## src/rtl/vga_pkg.sv

```systemverilog
// Shared VGA timing constants, pixel types and small helpers for the image fetcher.
package vga_pkg;

    localparam logic [9:0] H_ACTIVE = 10'd640;
    localparam logic [9:0] V_ACTIVE = 10'd480;
    localparam logic [9:0] H_TOTAL  = 10'd800;
    localparam logic [9:0] V_TOTAL  = 10'd525;

    typedef struct packed {
        logic [3:0] r;
        logic [3:0] g;
        logic [3:0] b;
    } rgb12_t;

    localparam rgb12_t RGB_BLACK = 12'h000;

    // Position qualifiers that ride alongside the ROM read.
    typedef struct packed {
        logic       active;
        logic       in_img;
        logic [9:0] col;
        logic [9:0] row;
    } pix_qual_t;

    // True when a signed offset from the image origin lies inside [0, span).
    function automatic logic in_span(input logic signed [10:0] d,
                                     input logic signed [10:0] span);
        return (d >= 11'sd0) && (d < span);
    endfunction

endpackage

```

## src/rtl/vga_delay_line.sv

```systemverilog
// Fixed-depth shift register, cleared to zero by asynchronous reset.
module vga_delay_line #(
    parameter int WIDTH = 22,
    parameter int DEPTH = 1
) (
    input  logic             clk_i,
    input  logic             rst_i,
    input  logic [WIDTH-1:0] d_i,
    output logic [WIDTH-1:0] q_o
);

    logic [WIDTH-1:0] stage_q [DEPTH];

    // Shift the word one stage per clock; all stages clear on reset.
    always_ff @(posedge clk_i or posedge rst_i) begin
        if (rst_i) begin
            for (int i = 0; i < DEPTH; i++) begin
                stage_q[i] <= {WIDTH{1'b0}};
            end
        end else begin
            stage_q[0] <= d_i;
            for (int i = 1; i < DEPTH; i++) begin
                stage_q[i] <= stage_q[i-1];
            end
        end
    end

    assign q_o = stage_q[DEPTH-1];

endmodule

```

## src/rtl/vga_image_fetcher.sv

```systemverilog
// Maps the controller's scan position onto a scaled, scrolling image held in
// ROM and produces the aligned RGB pixel plus its position qualifiers.
module vga_image_fetcher
    import vga_pkg::*;
#(
    parameter int          IMG_W      = 64,
    parameter int          IMG_H      = 64,
    parameter int          ADDR_W     = 12,
    parameter int          SCALE_LOG2 = 1,
    parameter int          ORIGIN_X   = 256,
    parameter int          ORIGIN_Y   = 176,
    parameter logic [11:0] BORDER_RGB = 12'h00F,
    parameter int          ROM_LAT    = 1
) (
    input  logic              clk25M,
    input  logic              reset,
    input  logic [9:0]        col_in,
    input  logic [9:0]        row_in,
    input  logic              scroll_en,
    output logic [ADDR_W-1:0] rom_addr,
    input  logic [11:0]       rom_q,
    output logic [11:0]       rgb_out,
    output logic [9:0]        col_out,
    output logic [9:0]        row_out,
    output logic              active_out,
    output logic              frame_tick
);

    localparam int X_W    = $clog2(IMG_W);
    localparam int Y_W    = $clog2(IMG_H);
    localparam int SPAN_X = IMG_W << SCALE_LOG2;
    localparam int SPAN_Y = IMG_H << SCALE_LOG2;

    localparam logic signed [10:0] X_LO   = 11'(ORIGIN_X);
    localparam logic signed [10:0] Y_LO   = 11'(ORIGIN_Y);
    localparam logic signed [10:0] X_SPAN = 11'(SPAN_X);
    localparam logic signed [10:0] Y_SPAN = 11'(SPAN_Y);

    // Reject configurations that cannot be addressed or do not fit on screen.
    if (ORIGIN_X + SPAN_X > int'(H_ACTIVE) || ORIGIN_Y + SPAN_Y > int'(V_ACTIVE)) begin : g_fit_chk
        $error("vga_image_fetcher: scaled image does not fit inside the active area");
    end
    if (IMG_W * IMG_H != (1 << ADDR_W) || X_W + Y_W != ADDR_W) begin : g_addr_chk
        $error("vga_image_fetcher: IMG_W*IMG_H must equal 2**ADDR_W");
    end
    if (ROM_LAT < 1) begin : g_lat_chk
        $error("vga_image_fetcher: ROM_LAT must be at least 1");
    end

    logic signed [10:0] dx_s;
    logic signed [10:0] dy_s;
    logic               active_s;
    logic               in_img_s;
    logic [X_W-1:0]     x_s;
    logic [Y_W-1:0]     y_s;
    logic [ADDR_W-1:0]  rom_addr_d;
    logic [ADDR_W-1:0]  rom_addr_q;

    logic               frame_tick_d;
    logic               frame_tick_q;
    logic [X_W-1:0]     scroll_x_d;
    logic [X_W-1:0]     scroll_x_q;

    pix_qual_t          qual_a_s;
    pix_qual_t          qual_dly_s;
    logic [$bits(pix_qual_t)-1:0] qual_dly_raw_s;

    rgb12_t             rgb_d;
    rgb12_t             rgb_q;
    logic [9:0]         col_q;
    logic [9:0]         row_q;
    logic               active_q;

    // Stage A: classify the scan position and derive the texel coordinate.
    always_comb begin
        dx_s     = $signed({1'b0, col_in}) - X_LO;
        dy_s     = $signed({1'b0, row_in}) - Y_LO;
        active_s = (col_in < H_ACTIVE) && (row_in < V_ACTIVE);
        in_img_s = in_span(dx_s, X_SPAN) && in_span(dy_s, Y_SPAN);
        x_s      = X_W'(dx_s >>> SCALE_LOG2) + scroll_x_q;
        y_s      = Y_W'(dy_s >>> SCALE_LOG2);
        if (in_img_s) begin
            rom_addr_d = {y_s, x_s};
        end else begin
            rom_addr_d = rom_addr_q;
        end
        qual_a_s.active = active_s;
        qual_a_s.in_img = in_img_s;
        qual_a_s.col    = col_in;
        qual_a_s.row    = row_in;
    end

    // ROM address register; holds outside the image so the bus stays quiet.
    always_ff @(posedge clk25M or posedge reset) begin
        if (reset) begin
            rom_addr_q <= {ADDR_W{1'b0}};
        end else begin
            rom_addr_q <= rom_addr_d;
        end
    end

    // Next-state for the vblank pulse and the per-frame scroll offset.
    always_comb begin
        frame_tick_d = (col_in == 10'd0) && (row_in == V_ACTIVE);
        if (frame_tick_q && scroll_en) begin
            scroll_x_d = scroll_x_q + {{(X_W-1){1'b0}}, 1'b1};
        end else begin
            scroll_x_d = scroll_x_q;
        end
    end

    // Vblank pulse and scroll counter; scroll only moves at vblank start.
    always_ff @(posedge clk25M or posedge reset) begin
        if (reset) begin
            frame_tick_q <= 1'b0;
            scroll_x_q   <= {X_W{1'b0}};
        end else begin
            frame_tick_q <= frame_tick_d;
            scroll_x_q   <= scroll_x_d;
        end
    end

    // The qualifiers wait ROM_LAT cycles so they meet the ROM data.
    vga_delay_line #(
        .WIDTH ($bits(pix_qual_t)),
        .DEPTH (ROM_LAT)
    ) u_qual_dly (
        .clk_i (clk25M),
        .rst_i (reset),
        .d_i   (qual_a_s),
        .q_o   (qual_dly_raw_s)
    );

    assign qual_dly_s = pix_qual_t'(qual_dly_raw_s);

    // Output colour select: image texel, border colour or black.
    always_comb begin
        if (qual_dly_s.active && qual_dly_s.in_img) begin
            rgb_d = rgb12_t'(rom_q);
        end else if (qual_dly_s.active) begin
            rgb_d = rgb12_t'(BORDER_RGB);
        end else begin
            rgb_d = RGB_BLACK;
        end
    end

    // Output register stage: colour and its aligned position qualifiers.
    always_ff @(posedge clk25M or posedge reset) begin
        if (reset) begin
            rgb_q    <= RGB_BLACK;
            col_q    <= 10'd0;
            row_q    <= 10'd0;
            active_q <= 1'b0;
        end else begin
            rgb_q    <= rgb_d;
            col_q    <= qual_dly_s.col;
            row_q    <= qual_dly_s.row;
            active_q <= qual_dly_s.active;
        end
    end

    assign rom_addr   = rom_addr_q;
    assign frame_tick = frame_tick_q;
    assign rgb_out    = rgb_q;
    assign col_out    = col_q;
    assign row_out    = row_q;
    assign active_out = active_q;

endmodule

```

## config.mk

```make
export PLATFORM = asap7
export DESIGN_NAME = vga_image_fetcher
export DESIGN_NICKNAME = d
export VERILOG_FILES = /design/src/rtl/vga_pkg.sv /design/src/rtl/vga_delay_line.sv /design/src/rtl/vga_image_fetcher.sv
export SDC_FILE = /design/constraint.sdc
export NUM_CORES = 1
export LEC_CHECK = 0
export ABC_AREA = 1
export BUFFER_PORTS_ARGS = -buffer_cell BUFx4_ASAP7_75t_R
export CAP_MARGIN = 20
export CORE_MARGIN = 3
export CORE_UTILIZATION = 49
export CORNER = BC
export DETAILED_ROUTE_END_ITERATION = 10
export HOLD_SLACK_MARGIN = 3.0
export PLACE_DENSITY = 0.78
export SLEW_MARGIN = 20
export SYNTH_ARGS = -nofsm -noshare
export SYNTH_HDL_FRONTEND = slang
export SYNTH_SLANG_ARGS = --single-unit
export TNS_END_PERCENT = 20
```

## constraint.sdc

```tcl
# times in ps, capacitances in fF
create_clock -name clk25M -period 175 [get_ports clk25M]
set_clock_uncertainty 15 [all_clocks]
set_input_delay 35 -clock clk25M [delete_from_list [all_inputs] [get_ports clk25M]]
set_output_delay 35 -clock clk25M [all_outputs]
set_load 5 [all_outputs]
```

Yosys cells after proc, flatten, opt, wreduce, memory -nomap -nowiden
Cells that the tools add are included.
{"block": "totals", "memories": 0, "latchBits": 0, "output_inout_bits": 46, "input_bits": 35, "mem_bits_rw": 0, "word_cells": 31, "ff_bits": 74, "rom_bits": 0}
{"block": "op_classes", "add_sub_neg": 4, "eq_ne": 1, "n_reduce_logical": 8, "order_cmp": 6, "n_mul": 0, "shifts": 0, "mux": 2, "bitwise_logic": 0, "n_div": 0}
{"operator": "$ge 11x1->1 const B", "count": 2}
{"operator": "$lt 11x9->1 const B", "count": 2}
{"operator": "$mux 12", "count": 1}
{"operator": "$sub 10x8->11 const B", "count": 1}
{"operator": "$sub 10x9->11 const B", "count": 1}
{"operator": "$eq 10x9->1 const B", "count": 1}
{"operator": "$logic_not 10->1", "count": 1}
{"operator": "$lt 10x10->1 const B", "count": 1}
{"operator": "$lt 10x9->1 const B", "count": 1}
{"operator": "$logic_and 1x1->1", "count": 7}
{"operator": "$add 6x1->6 const B", "count": 1}
{"operator": "$add 6x6->6", "count": 1}
{"operator": "$mux 4", "count": 1}

Logic depth before layout (Yosys ltp)
Gate-level depths: netlist of run 1.
{"block": "logic_depth", "depth_word": 4, "ltp_mapped": 9, "ltp_nobuf": 9}

By module
Synthesis of run 1 repeated with hierarchy kept, for this count alone.
{"block": "unflattened", "cells_unflattened": 264, "hier_area_um2": 43.390}
{"module": "vga_image_fetcher", "seq_area_each_um2": 19.712, "cells_each": 218, "instances": 1, "area_each_um2": 33.330}
{"module": "vga_delay_line", "seq_area_each_um2": 8.340, "cells_each": 46, "instances": 1, "area_each_um2": 10.060}

Least setup slack after synthesis of run 1
OpenSTA, ideal clock, no wires.
{"block": "synth_timing", "path_kind": "register to register", "startpoint": "register scroll_x_q[0]", "endpoint": "register rom_addr_q[4] (netlist: rom_addr[4])", "stages_incl_launch_ff": 10, "period_less_slack_ps": 191.9, "setup_time_ps": 15.2, "arrival_time_ps": 161.7, "required_time_ps": 144.8, "slack_ps": -16.9, "n_path_buf": 0, "cell_sequence": "DFFASRHQNx1 INVx1 NAND2x1 INVx1 FAx1 INVx1 NAND2x1 AOI21x1 XNOR2x2 OAI21x1"}
{"block": "synth_via", "elab_chain_len": 1}
{"element": "start, declared", "line_no": "vga_image_fetcher.sv:62", "source": "logic [X_W-1:0] scroll_x_q;"}
{"element": "start signal, assigned", "line_no": "vga_image_fetcher.sv:116", "source": "scroll_x_q <= {X_W{1'b0}};"}
{"element": "start signal, assigned", "line_no": "vga_image_fetcher.sv:119", "source": "scroll_x_q <= scroll_x_d;"}
{"element": "$add 6x6->6", "line_no": "vga_image_fetcher.sv:80", "source": "x_s = X_W'(dx_s >>> SCALE_LOG2) + scroll_x_q;"}
{"element": "end signal, assigned", "line_no": "vga_image_fetcher.sv:96", "source": "rom_addr_q <= {ADDR_W{1'b0}};"}
{"element": "end signal, assigned", "line_no": "vga_image_fetcher.sv:98", "source": "rom_addr_q <= rom_addr_d;"}
{"element": "end, declared", "line_no": "vga_image_fetcher.sv:57", "source": "logic [ADDR_W-1:0] rom_addr_q;"}
Every way passes these cells.
A chain may end at the register's enable or synchronous reset.

Worst setup path after layout of run 1
Ends and elaborated chain as after synthesis.

==> metrics.cfg, run 1 <==
[finish]
mostFrequentLayoutCells=BUFx2_ASAP7_75t_R (90), INVx1_ASAP7_75t_R (79), DFFASRHQNx1_ASAP7_75t_R (74), TIEHIx1_ASAP7_75t_R (74), BUFx4_ASAP7_75t_R (47)
n_fill_cell=330
layout.cells.non_filler=598
layout.cells.most_common=BUFx2_ASAP7_75t_R
area_of_combinational_cells_with_multiple_inputs_um2=10.2
nets=563
final_layout_size_suffix_gt1_share_pct=46.1
diodes=0
flow.area_growth_from_synthesis_pct=55.3
regArea_um2=28.1
post-route-cell-area_um2=66.0

[sta]
min_period_over_period_pct=105
timing.slew.headroom_pct=74.4
unrepaired_setup_endpoints_after_global_routing=true
timing.final.crit_period_ps=184
setup_slack_ps=-9.10
worst_margin_pin_slew_ps=81.9
finalSetupTns_ps=-9.46
max_freq_ghz=5.43
whs_ps=5.14
setup-violations-final=3
timing.final.hold_violations=0
final-max-slew-violation-count=0

[power]
part_of_the_total_power_dissipated_in_the_clock_network_pct=25.8
internal_power_w=0.000840
combPwrFrac_pct=30.8
power.static_leakage_nw=32.3
total_power_w=0.00130
worst_ir_drop_vdd_mv=5.88
total_switching_power_w=0.000460
power.switching_fraction_pct=35.4
pwr_density_cell_nw_per_um2=19700
power.sequential.fraction_pct=43.4

[detailed_routing]
route.vias.total=3045
m3_wirelength_um=552
initialDrtViolationCount=52
drt-vias-per-instance=5.09
drcViolationCount=0
m4_wl_post_dr_um=120
dr.pass1.iters=2
wl_per_cell_um=1.73
detail-route-antenna-nets=0
detail_route.wirelength.m2_um=305
wl_um=1030

[logic_synthesis]
synthesis.area_per_instance_um2=0.164
syn_std_cell_area_um2=42.5
ys_warn_count=1
postSynth.asyncResetShare_pct=100
synth_ff_type=DFFASRHQNx1_ASAP7_75t_R
synth_sequential_area_ratio_pct=66.0
synth_top_cell_by_area=DFFASRHQNx1_ASAP7_75t_R
netlist-cell-type-count=22
netlist_top_cells_area=DFFASRHQNx1_ASAP7_75t_R (66%), INVx1_ASAP7_75t_R (8.9%), XOR2x2_ASAP7_75t_R (3.8%), NAND2x1_ASAP7_75t_R (3.7%), OA21x2_ASAP7_75t_R (2.6%)
synth_seq_cells=74
syn-instance-count=259
synth_top_cell_area_share_pct=66.0

[worst_setup_path]
critical_path.reg2reg.endpoint=rom_addr[4]
worst_r2r_startpoint=scroll_x_q[0]
arrival_ps=203
crit_required_ps=194
startpoint_type=register
crit_path_end_kind=register
setup.worst_path.class=register to register
ff2ff_setup_slack_ps=-9
worstRegToRegCells=9
timing.critical_path.fanout_max=2

[floorplan]
floorplan.initialDensity_pct=51.4
die-height_um=15.3
ioPinCount=81
die_x_um=15.3
area_of_the_die_um2=234
std_cell_rows=33
core_um2=82.8

[placement]
gp_routability_congestion=0.507
io_buffer_count=80
hpwlAfterDp_um=725
dpl_cell_area_um2=57.4
placed_cells_incl_taps=496

[hold_path]
worst_hold_path_type=input pin to async pin

[global_route]
vias_in_the_first_global_route=3060
largest_net_degree_at_the_start_of_global_routing=52
grt_first_pass_wirelength_um=1550
grt_usage_pct=5.37
globalRoute.totalOverflow=0

[clocking]
clk_latency_ps=47
clk_path_buf_depth=2
htree_levels=3
tritoncts_clock_tree=done
path_clk_slew_ps=28
clock_tree_root_driver_cell=BUFx2_ASAP7_75t_R
clkSinkCount=74
tritoncts.num_buffers=9

[run_status]
failed_checks=negative setup slack
run_status=finished, violations left

[run]
drv.max_cap_violation_count=0

repair_timing:
| item | CTS | global route |
|---|---|---|
| cloned | 0 | 0 |
| pin swaps | 2 | 4 |
| setup buffers | 1 | 5 |
| resized for setup | 13 | 39 |
| hold endpoints to repair | 111 | 1 |
| setup endpoints to repair | 12 | 36 |
| hold buffers | 79 | 1 |
power groups by stage:
stage | combinational [W] | clock [W] | sequential [W]
after floorplan | 0.000183 | 0 | 0.000576
after global routing | 0.000419 | 0.000358 | 0.000566
after detailed placement | 0.000316 | 0 | 0.000578
final | 0.000401 | 0.000335 | 0.000563
after CTS | 0.000371 | 0.000336 | 0.000562
after global placement | 0.000314 | 0 | 0.000577
cell families (layout without fill, tap and decap cells):
group / after synthesis / in the layout / share of synthesized area, %
buffers and inverters: 92 / 292 / 10.1
flip-flops: 74 / 74 / 66.0
AND/OR/NAND/NOR: 50 / 50 / 10.6
AO/OA/AOI/OAI: 24 / 24 / 6.35
XOR/XNOR: 16 / 16 / 6.04
adder cells (fa/ha/maj): 2 / 2 / 0.789
other: 1 / 74 / 0.103
routing by layer:
metal	track usage [%]	part of all wire, %
M2	8.92	30
M3	12.0	53
M4	3.12	12
M5	2.12	5.3
M6	0	0
M7	0	0
worst max path at each step:
stage	startpoint	slack (ps)	endpoint	cells after the start
after floorplan	scroll_x_q[0]	-16	rom_addr[4]	9
after global placement	row_in[5]	-9	rom_addr[3]	7
after detailed placement	row_in[5]	-11	rom_addr[3]	7
after CTS	scroll_x_q[0]	-10	rom_addr[4]	9
after global routing	scroll_x_q[0]	-16	rom_addr[4]	9
final	scroll_x_q[0]	-9	rom_addr[4]	9
flip-flops by register name, indices dropped and copies added (netlist names):
name / cells
u_qual_dly.q_o: 22
rgb_out: 12
rom_addr: 12
col_out: 10
row_out: 10
scroll_x_q: 6
active_out: 1
frame_tick: 1
final cells by class:
cell class / count / share of cell area (%)
Tie cell: 74 / 4.90
Inverter: 89 / 6.12
Clock buffer: 10 / 1.10
Multi-Input combinational cell: 92 / 15.4
Clock inverter: 6 / 0.751
Timing Repair Buffer: 187 / 26.3
Sequential cell: 74 / 42.5
Tap cell: 66 / 2.92
metrics by stage:
stage	worst slack (ps)	utilization [%]
4_1_cts	-9.79	78.2
2_1_floorplan	-16.4	-
6_report	-9.10	79.8
3_3_place_gp	-9.24	69.4
3_5_place_dp	-11.4	69.4
5_1_grt	-15.7	79.8
critical path: stages (launching register included):
cell	delay, ps
DFFASRHQNx1_ASAP7_75t_R	47
INVx1_ASAP7_75t_R	10
NAND2x1_ASAP7_75t_R	9
INVx1_ASAP7_75t_R	10
FAx1_ASAP7_75t_R	14
INVx1_ASAP7_75t_R	14
NAND2x1_ASAP7_75t_R	9
AOI21x1_ASAP7_75t_R	10
XNOR2x2_ASAP7_75t_R	26
OAI21x1_ASAP7_75t_R	8
Yosys cell counts, types with 3 or more instances:
cell / number
DFFASRHQNx1_ASAP7_75t_R: 74
AND2x2_ASAP7_75t_R: 3
INVx1_ASAP7_75t_R: 86
AND3x1_ASAP7_75t_R: 11
NOR2x1_ASAP7_75t_R: 11
OAI21x1_ASAP7_75t_R: 8
NAND2x1_ASAP7_75t_R: 18
AND4x1_ASAP7_75t_R: 3
OA21x2_ASAP7_75t_R: 11
XOR2x2_ASAP7_75t_R: 10
INVx2_ASAP7_75t_R: 3
AOI21x1_ASAP7_75t_R: 4
XNOR2x2_ASAP7_75t_R: 6
Note: power is estimated with default switching activity, not from simulation.
==> run 2, diff against run 1 <==
--- a/config.mk
+++ b/config.mk
@@ -9,11 +9,11 @@
 export BUFFER_PORTS_ARGS = -buffer_cell BUFx4_ASAP7_75t_R
 export CAP_MARGIN = 20
 export CORE_MARGIN = 3
-export CORE_UTILIZATION = 49
+export CORE_UTILIZATION = 54
 export CORNER = BC
 export DETAILED_ROUTE_END_ITERATION = 10
-export HOLD_SLACK_MARGIN = 3.0
-export PLACE_DENSITY = 0.78
+export HOLD_SLACK_MARGIN = 2.0
+export PLACE_DENSITY = 0.81
 export SLEW_MARGIN = 20
 export SYNTH_ARGS = -nofsm -noshare
 export SYNTH_HDL_FRONTEND = slang
==> constraint.sdc (replaced) <==
# times in ps, capacitances in fF
create_clock -name clk25M -period 200 [get_ports clk25M]
set_clock_uncertainty 15 [all_clocks]
set_input_delay 40 -clock clk25M [delete_from_list [all_inputs] [get_ports clk25M]]
set_output_delay 40 -clock clk25M [all_outputs]
set_load 5 [all_outputs]
==> run 2 against run 1 <==
Compared with the run above:
- the run now ends clean
- core utilization rose by 4.8 points
- die area fell by 5.7%
- register-to-register slack improved by 20 ps
- setup slack improved by 20 ps
- combinational power fell by 25%
- total power fell by 14%
- cell count fell by 6.4%
- hold slack improved by 0.28 ps
- critical path type unchanged
==> metrics.cfg, run 2 (synthesis gave the netlist of run 1 again) <==
[floorplan]
std_cell_rows=31  ; -6.1%
die_x_um=14.9  ; -2.9%
ioPinCount=81  ; unchanged
area_of_the_die_um2=221  ; -5.7%
die-height_um=14.9  ; -2.9%
floorplan.initialDensity_pct=57.7  ; +6.3 points
core_um2=73.7  ; -11%

[clocking]
cts.repair.resized=0  ; -13
clkSinkCount=74  ; unchanged
path_clk_slew_ps=29  ; +2 ps
cts.hold.buffers_added=57  ; -28%
tritoncts.num_buffers=9  ; unchanged
clock_tree_root_driver_cell=BUFx2_ASAP7_75t_R
htree_levels=3  ; unchanged
clk_latency_ps=48  ; about the same
tritoncts_clock_tree=done
clk_path_buf_depth=2  ; unchanged
cts_post_setup_buffers_inserted=0  ; -1

[power]
total_power_w=0.00112  ; -14%
pwr_density_cell_nw_per_um2=17900  ; -9.0%
worst_ir_drop_vdd_mv=4.59  ; -22%
power.switching_fraction_pct=34.5  ; -0.90 points
power.sequential.fraction_pct=44.1  ; +0.7 points
power.static_leakage_nw=28.8  ; -11%
combPwrFrac_pct=27.0  ; -3.8 points
total_switching_power_w=0.000385  ; -16%
internal_power_w=0.000731  ; -13%
part_of_the_total_power_dissipated_in_the_clock_network_pct=28.9  ; +3.1 points

[finish]
diodes=0  ; unchanged
area_of_combinational_cells_with_multiple_inputs_um2=10.1  ; -0.57%
n_fill_cell=300  ; -9.1%
final_layout_size_suffix_gt1_share_pct=41.0  ; -5.1 points
regArea_um2=28.1  ; unchanged
layout.cells.most_common=INVx1_ASAP7_75t_R
max_ffs_per_register=22  ; unchanged
nets=529  ; -6.0%
mostFrequentLayoutCells=INVx1_ASAP7_75t_R (85), BUFx4_ASAP7_75t_R (80), BUFx2_ASAP7_75t_R (77), DFFASRHQNx1_ASAP7_75t_R (74), TIEHIx1_ASAP7_75t_R (74)
flow.area_growth_from_synthesis_pct=46.6
post-route-cell-area_um2=62.3  ; -5.6%

[placement]
hpwlAfterDp_um=728  ; +0.33%
io_buffer_count=80  ; unchanged
dpl_cell_area_um2=56.0  ; -2.5%
gp_routability_congestion=0.514  ; +1.4%

[detailed_routing]
initialDrtViolationCount=90  ; +73%
detail-route-antenna-nets=0  ; unchanged
route.vias.total=2908  ; -4.5%
wl_per_cell_um=1.77  ; +2.2%
dr.pass1.iters=4  ; +2
drcViolationCount=0  ; unchanged
wl_um=989  ; -4.3%
drt-vias-per-instance=5.19  ; +2.0%

[sta]
unrepaired_setup_endpoints_after_global_routing=false
whs_ps=5.42  ; +0.285 ps
timing.final.hold_violations=0  ; unchanged
worst_margin_pin_slew_ps=72.9  ; -8.98 ps
min_period_over_period_pct=94.5  ; -11 points
timing.final.crit_period_ps=189  ; +4.89 ps
timing.slew.headroom_pct=77.2  ; +2.8 points
setup-violations-final=0  ; -3
final-max-slew-violation-count=0  ; unchanged
finalSetupTns_ps=0  ; +9.46 ps
max_freq_ghz=5.29  ; -2.6%

[global_route]
grt_usage_pct=5.42  ; +0.049 points
largest_net_degree_at_the_start_of_global_routing=32  ; -38%
vias_in_the_first_global_route=2824  ; -7.7%
globalRoute.totalOverflow=0  ; unchanged
grt_first_pass_wirelength_um=1510  ; -2.8%

[worst_setup_path]
crit_required_ps=218  ; +24 ps
arrival_ps=207  ; +4 ps
critical_path.reg2reg.endpoint=rom_addr[4]
timing.critical_path.fanout_max=2  ; unchanged
ff2ff_setup_slack_ps=11  ; +20 ps
worst_r2r_startpoint=scroll_x_q[0]
startpoint_type=register
crit_start=scroll_x_q[0]
crit_path_end_kind=register
setup.worst_path.class=register to register
worstRegToRegCells=9  ; unchanged
endpoint=rom_addr[4]

[hold_path]
worst_hold_path_type=input pin to register

[run]
drv.max_cap_violation_count=0  ; unchanged

[run_status]
run_status=completed

run 2: cell type report:
class	instances	area share (%)
sequential	74	45.0
clock buffer	11	1.54
inverter	89	6.34
clock inverter	5	0.702
tap	62	2.90
timing repair buffer	153	22.1
tie	74	5.20
multi-input combinational	92	16.2
run 2: power groups by stage:
stage | clock [W] | sequential [W] | combinational (W)
3_5_place_dp | 0 | 0.000505 | 0.000274
3_3_place_gp | 0 | 0.000504 | 0.000272
2_1_floorplan | 0 | 0.000505 | 0.000160
6_report | 0.000322 | 0.000492 | 0.000302
5_1_grt | 0.000343 | 0.000494 | 0.000317
4_1_cts | 0.000323 | 0.000492 | 0.000299
run 2: how the worst min path moves through the flow:
stage	slack (ps)	cells after the start	from	endpoint
3_3_place_gp	16	1	u_qual_dly.q_o[17]	col_out[7]
5_1_grt	2	3	rom_q[1]	rgb_out[1]
2_1_floorplan	15	0	row_in[0]	u_qual_dly.q_o[0]
4_1_cts	3	3	reset	rom_addr[8]
3_5_place_dp	16	1	u_qual_dly.q_o[6]	row_out[6]
6_report	5	3	row_in[7]	u_qual_dly.q_o[7]
run 2: per-layer routing:
layer / part of all wire (%) / wire, µm / track usage (%) / up-vias
M4: 11 / 112 / 2.55 / 48
M3: 51 / 509 / 11.4 / 174
M2: 31 / 308 / 9.83 / 1554
M1: - / - / - / 1132
M6: 0 / 0 / 0 / 0
M7: 0 / 0 / 0 / -
M5: 5.9 / 58 / 2.64 / 0
run 2: critical path, stage by stage, from the launching register on:
cell and delay (ps):
DFFASRHQNx1_ASAP7_75t_R 47, INVx1_ASAP7_75t_R 10, NAND2x1_ASAP7_75t_R 9, INVx1_ASAP7_75t_R 10
FAx1_ASAP7_75t_R 13, INVx1_ASAP7_75t_R 15, NAND2x1_ASAP7_75t_R 9, AOI21x1_ASAP7_75t_R 11
XNOR2x2_ASAP7_75t_R 26, OAI21x1_ASAP7_75t_R 8
run 2: per-stage QoR:
step / utilization [%] / setup WS (ps) / cells
CTS: 83.6 / 11.1 / 550
global placement: 76.0 / 9.29 / 477
floorplan: - / 8.05 / 332
detailed placement: 76.0 / 7.05 / 477
finish: 84.6 / 11.0 / 560
global route: 84.6 / 1.07 / 560
==> run 3, diff against run 2 <==
--- a/config.mk
+++ b/config.mk
@@ -8,6 +8,7 @@
 export ABC_AREA = 1
 export BUFFER_PORTS_ARGS = -buffer_cell BUFx4_ASAP7_75t_R
 export CAP_MARGIN = 20
+export CORE_ASPECT_RATIO = 0.7
 export CORE_MARGIN = 3
 export CORE_UTILIZATION = 54
 export CORNER = BC
==> run 3 against run 2 <==
Compared with the run above:
- core utilization decreased by 0.90 points
- register-to-register slack about the same
- cell count decreased by 2.7%
- final area decreased by 0.73%
- setup slack improved by 1.4 ps
- critical path type unchanged
- critical endpoint unchanged
==> metrics.cfg, run 3 (synthesis gave the netlist of run 1 again) <==
[run_status]
run_status=completed

[floorplan]
std_cell_rows=26  ; -16%
core_um2=73.9  ; +0.34%
die-height_um=13.4  ; -9.7%
area_of_the_die_um2=223  ; +0.77%
floorplan.initialDensity_pct=57.5  ; -0.19 points
ioPinCount=81  ; unchanged
die_x_um=16.6  ; +12%

[worst_setup_path]
largest_stage_delay_worst_path_ps=47  ; about the same
crit_path_end_kind=register
setup.worst_path.class=register to register
crit_required_ps=218  ; about the same
timing.critical_path.fanout_max=2  ; unchanged
crit_path_top_delay_cell=DFFASRHQNx1_ASAP7_75t_R
arrival_ps=206  ; about the same
startpoint_type=register
crit_chain=INVx1, NAND2x1, INVx1, FAx1, INVx1, NAND2x1, AOI21x1, XNOR2x2, OAI21x1
worstRegToRegCells=9  ; unchanged
timing.critical_path.mode_cell=INVx1_ASAP7_75t_R

[finish]
mostFrequentLayoutCells=INVx1_ASAP7_75t_R (85), BUFx4_ASAP7_75t_R (80), DFFASRHQNx1_ASAP7_75t_R (74), TIEHIx1_ASAP7_75t_R (74), BUFx2_ASAP7_75t_R (72)
post-route-cell-area_um2=61.8  ; -0.73%
layout.cells.most_common=INVx1_ASAP7_75t_R
final_layout_size_suffix_gt1_share_pct=40.4  ; -0.60 points
nets=524  ; -0.95%
diodes=0  ; unchanged
flow.area_growth_from_synthesis_pct=45.5
max_ffs_per_register=22  ; unchanged

[power]
power.static_leakage_nw=28.8  ; -0.12%
worst_ir_drop_vdd_mv=7.35  ; +60%
pwr_density_cell_nw_per_um2=18600  ; +3.7%

[clocking]
clock_tree_root_driver_cell=BUFx2_ASAP7_75t_R
cts_post_setup_buffers_inserted=0  ; unchanged
tritoncts.num_buffers=9  ; unchanged
path_clk_slew_ps=26  ; -3 ps
htree_levels=3  ; unchanged
cts.repair.resized=0  ; unchanged
tritoncts_clock_tree=done
clkSinkCount=74  ; unchanged
clk_path_buf_depth=2  ; unchanged
clk_latency_ps=47  ; about the same

[sta]
timing.slew.headroom_pct=76.0  ; -1.2 points
whs_ps=5.13  ; -0.287 ps
setup_slack_ps=12.4  ; +1.36 ps
timing.final.hold_violations=0  ; unchanged
unrepaired_setup_endpoints_after_global_routing=false
min_period_over_period_pct=93.8  ; -0.68 points
finalSetupTns_ps=0  ; unchanged
final-max-slew-violation-count=0  ; unchanged
max_freq_ghz=5.33  ; +0.72%
worst_margin_pin_slew_ps=76.8  ; +3.87 ps
timing.final.crit_period_ps=188  ; -1.36 ps
setup-violations-final=0  ; unchanged

[global_route]
grt_first_pass_wirelength_um=1430  ; -4.8%
largest_net_degree_at_the_start_of_global_routing=33  ; +3.1%
vias_in_the_first_global_route=2715  ; -3.9%
globalRoute.totalOverflow=0  ; unchanged
grt_usage_pct=5.14  ; -0.28 points

[placement]
gp_routability_congestion=0.542  ; +5.4%
io_buffer_count=80  ; unchanged
place_worst_setup_slack_ps=8.42  ; +1.38 ps
hpwlAfterDp_um=720  ; -1.0%
dpl_cell_area_um2=55.7  ; -0.52%

[detailed_routing]
drcViolationCount=0  ; unchanged
dr.pass1.iters=4  ; unchanged
initialDrtViolationCount=109  ; +21%
detail-route-antenna-nets=0  ; unchanged
wl_per_cell_um=1.77  ; about the same
route.vias.total=2948  ; +1.4%
wl_um=963  ; -2.6%
drt-vias-per-instance=5.41  ; +4.2%

[run]
drv.max_cap_violation_count=0  ; unchanged

[hold_path]
worst_hold_path_type=input pin to async pin

run 3: changes by cell type in the layout (fill, tap and decap cells not counted):
cell,before,now
INVx5_ASAP7_75t_R,2,0
BUFx8_ASAP7_75t_R,0,1
BUFx12_ASAP7_75t_R,1,2
BUFx2_ASAP7_75t_R,77,72
run 3: worst max-delay path, delay by kind of cell (launching register included):
kind | cells | cell delay, ps
XOR/XNOR | 1 | 26
adder cells (fa/ha/maj) | 1 | 14
buffers and inverters | 3 | 35
flip-flops | 1 | 47
AND/OR/NAND/NOR | 2 | 18
AO/OA/AOI/OAI | 2 | 19
run 3: worst paths after layout:
check | from | to | slack [ps]
min | reset | col_out[8] | 5
max reg2reg | scroll_x_q[0] | rom_addr[4] | 12
min in group clk25M | col_in[3] | u_qual_dly.q_o[13] | 6
min reg2reg | u_qual_dly.q_o[4] | row_out[4] | 13
max | scroll_x_q[0] | rom_addr[4] | 12
max in group asynchronous | reset | frame_tick | 101
run 3: layout make-up:
cell class,count,area [µm²]
sequential,74,28.1
timing repair buffer,148,13.4
fill,324,12.1
multi-input combinational,92,10.1
inverter,89,3.95
tie,74,3.24
tap,52,1.52
clock buffer,13,1.37
clock inverter,3,0.233
run 3: report_power, final:
part | internal [W] | total [W] | switching [W]
logic | 0.000139 | 0.000298 | 0.000159
registers | 0.000474 | 0.000493 | 0.0000194
clock network | 0.000165 | 0.000358 | 0.000194
total | 0.000777 | 0.00115 | 0.000372
run 3: routing by layer:
layer	wire length, µm	GRT usage (%)	vias up
M7	0	0	-
M6	0	0	0
M5	55	2.05	2
M4	129	3.49	47
M3	440	9.11	200
M2	338	10.7	1577
M1	-	-	1122
run 3: metrics by stage:
stage / power (W) / std cells / util [%]
finish: 0.00115 / 545 / 83.7
global route: 0.00119 / 545 / 83.7
CTS: 0.00115 / 536 / 82.8
detailed placement: 0.000779 / 467 / 75.4
global placement: 0.000776 / 467 / 75.4
floorplan: 0.000665 / 332 / -
run 3: timing repair:
| action | in CTS | in global routing |
|---|---|---|
| setup endpoints to repair | 0 | 0 |
| hold buffers | 53 | 9 |
| hold endpoints to repair | 54 | 9 |
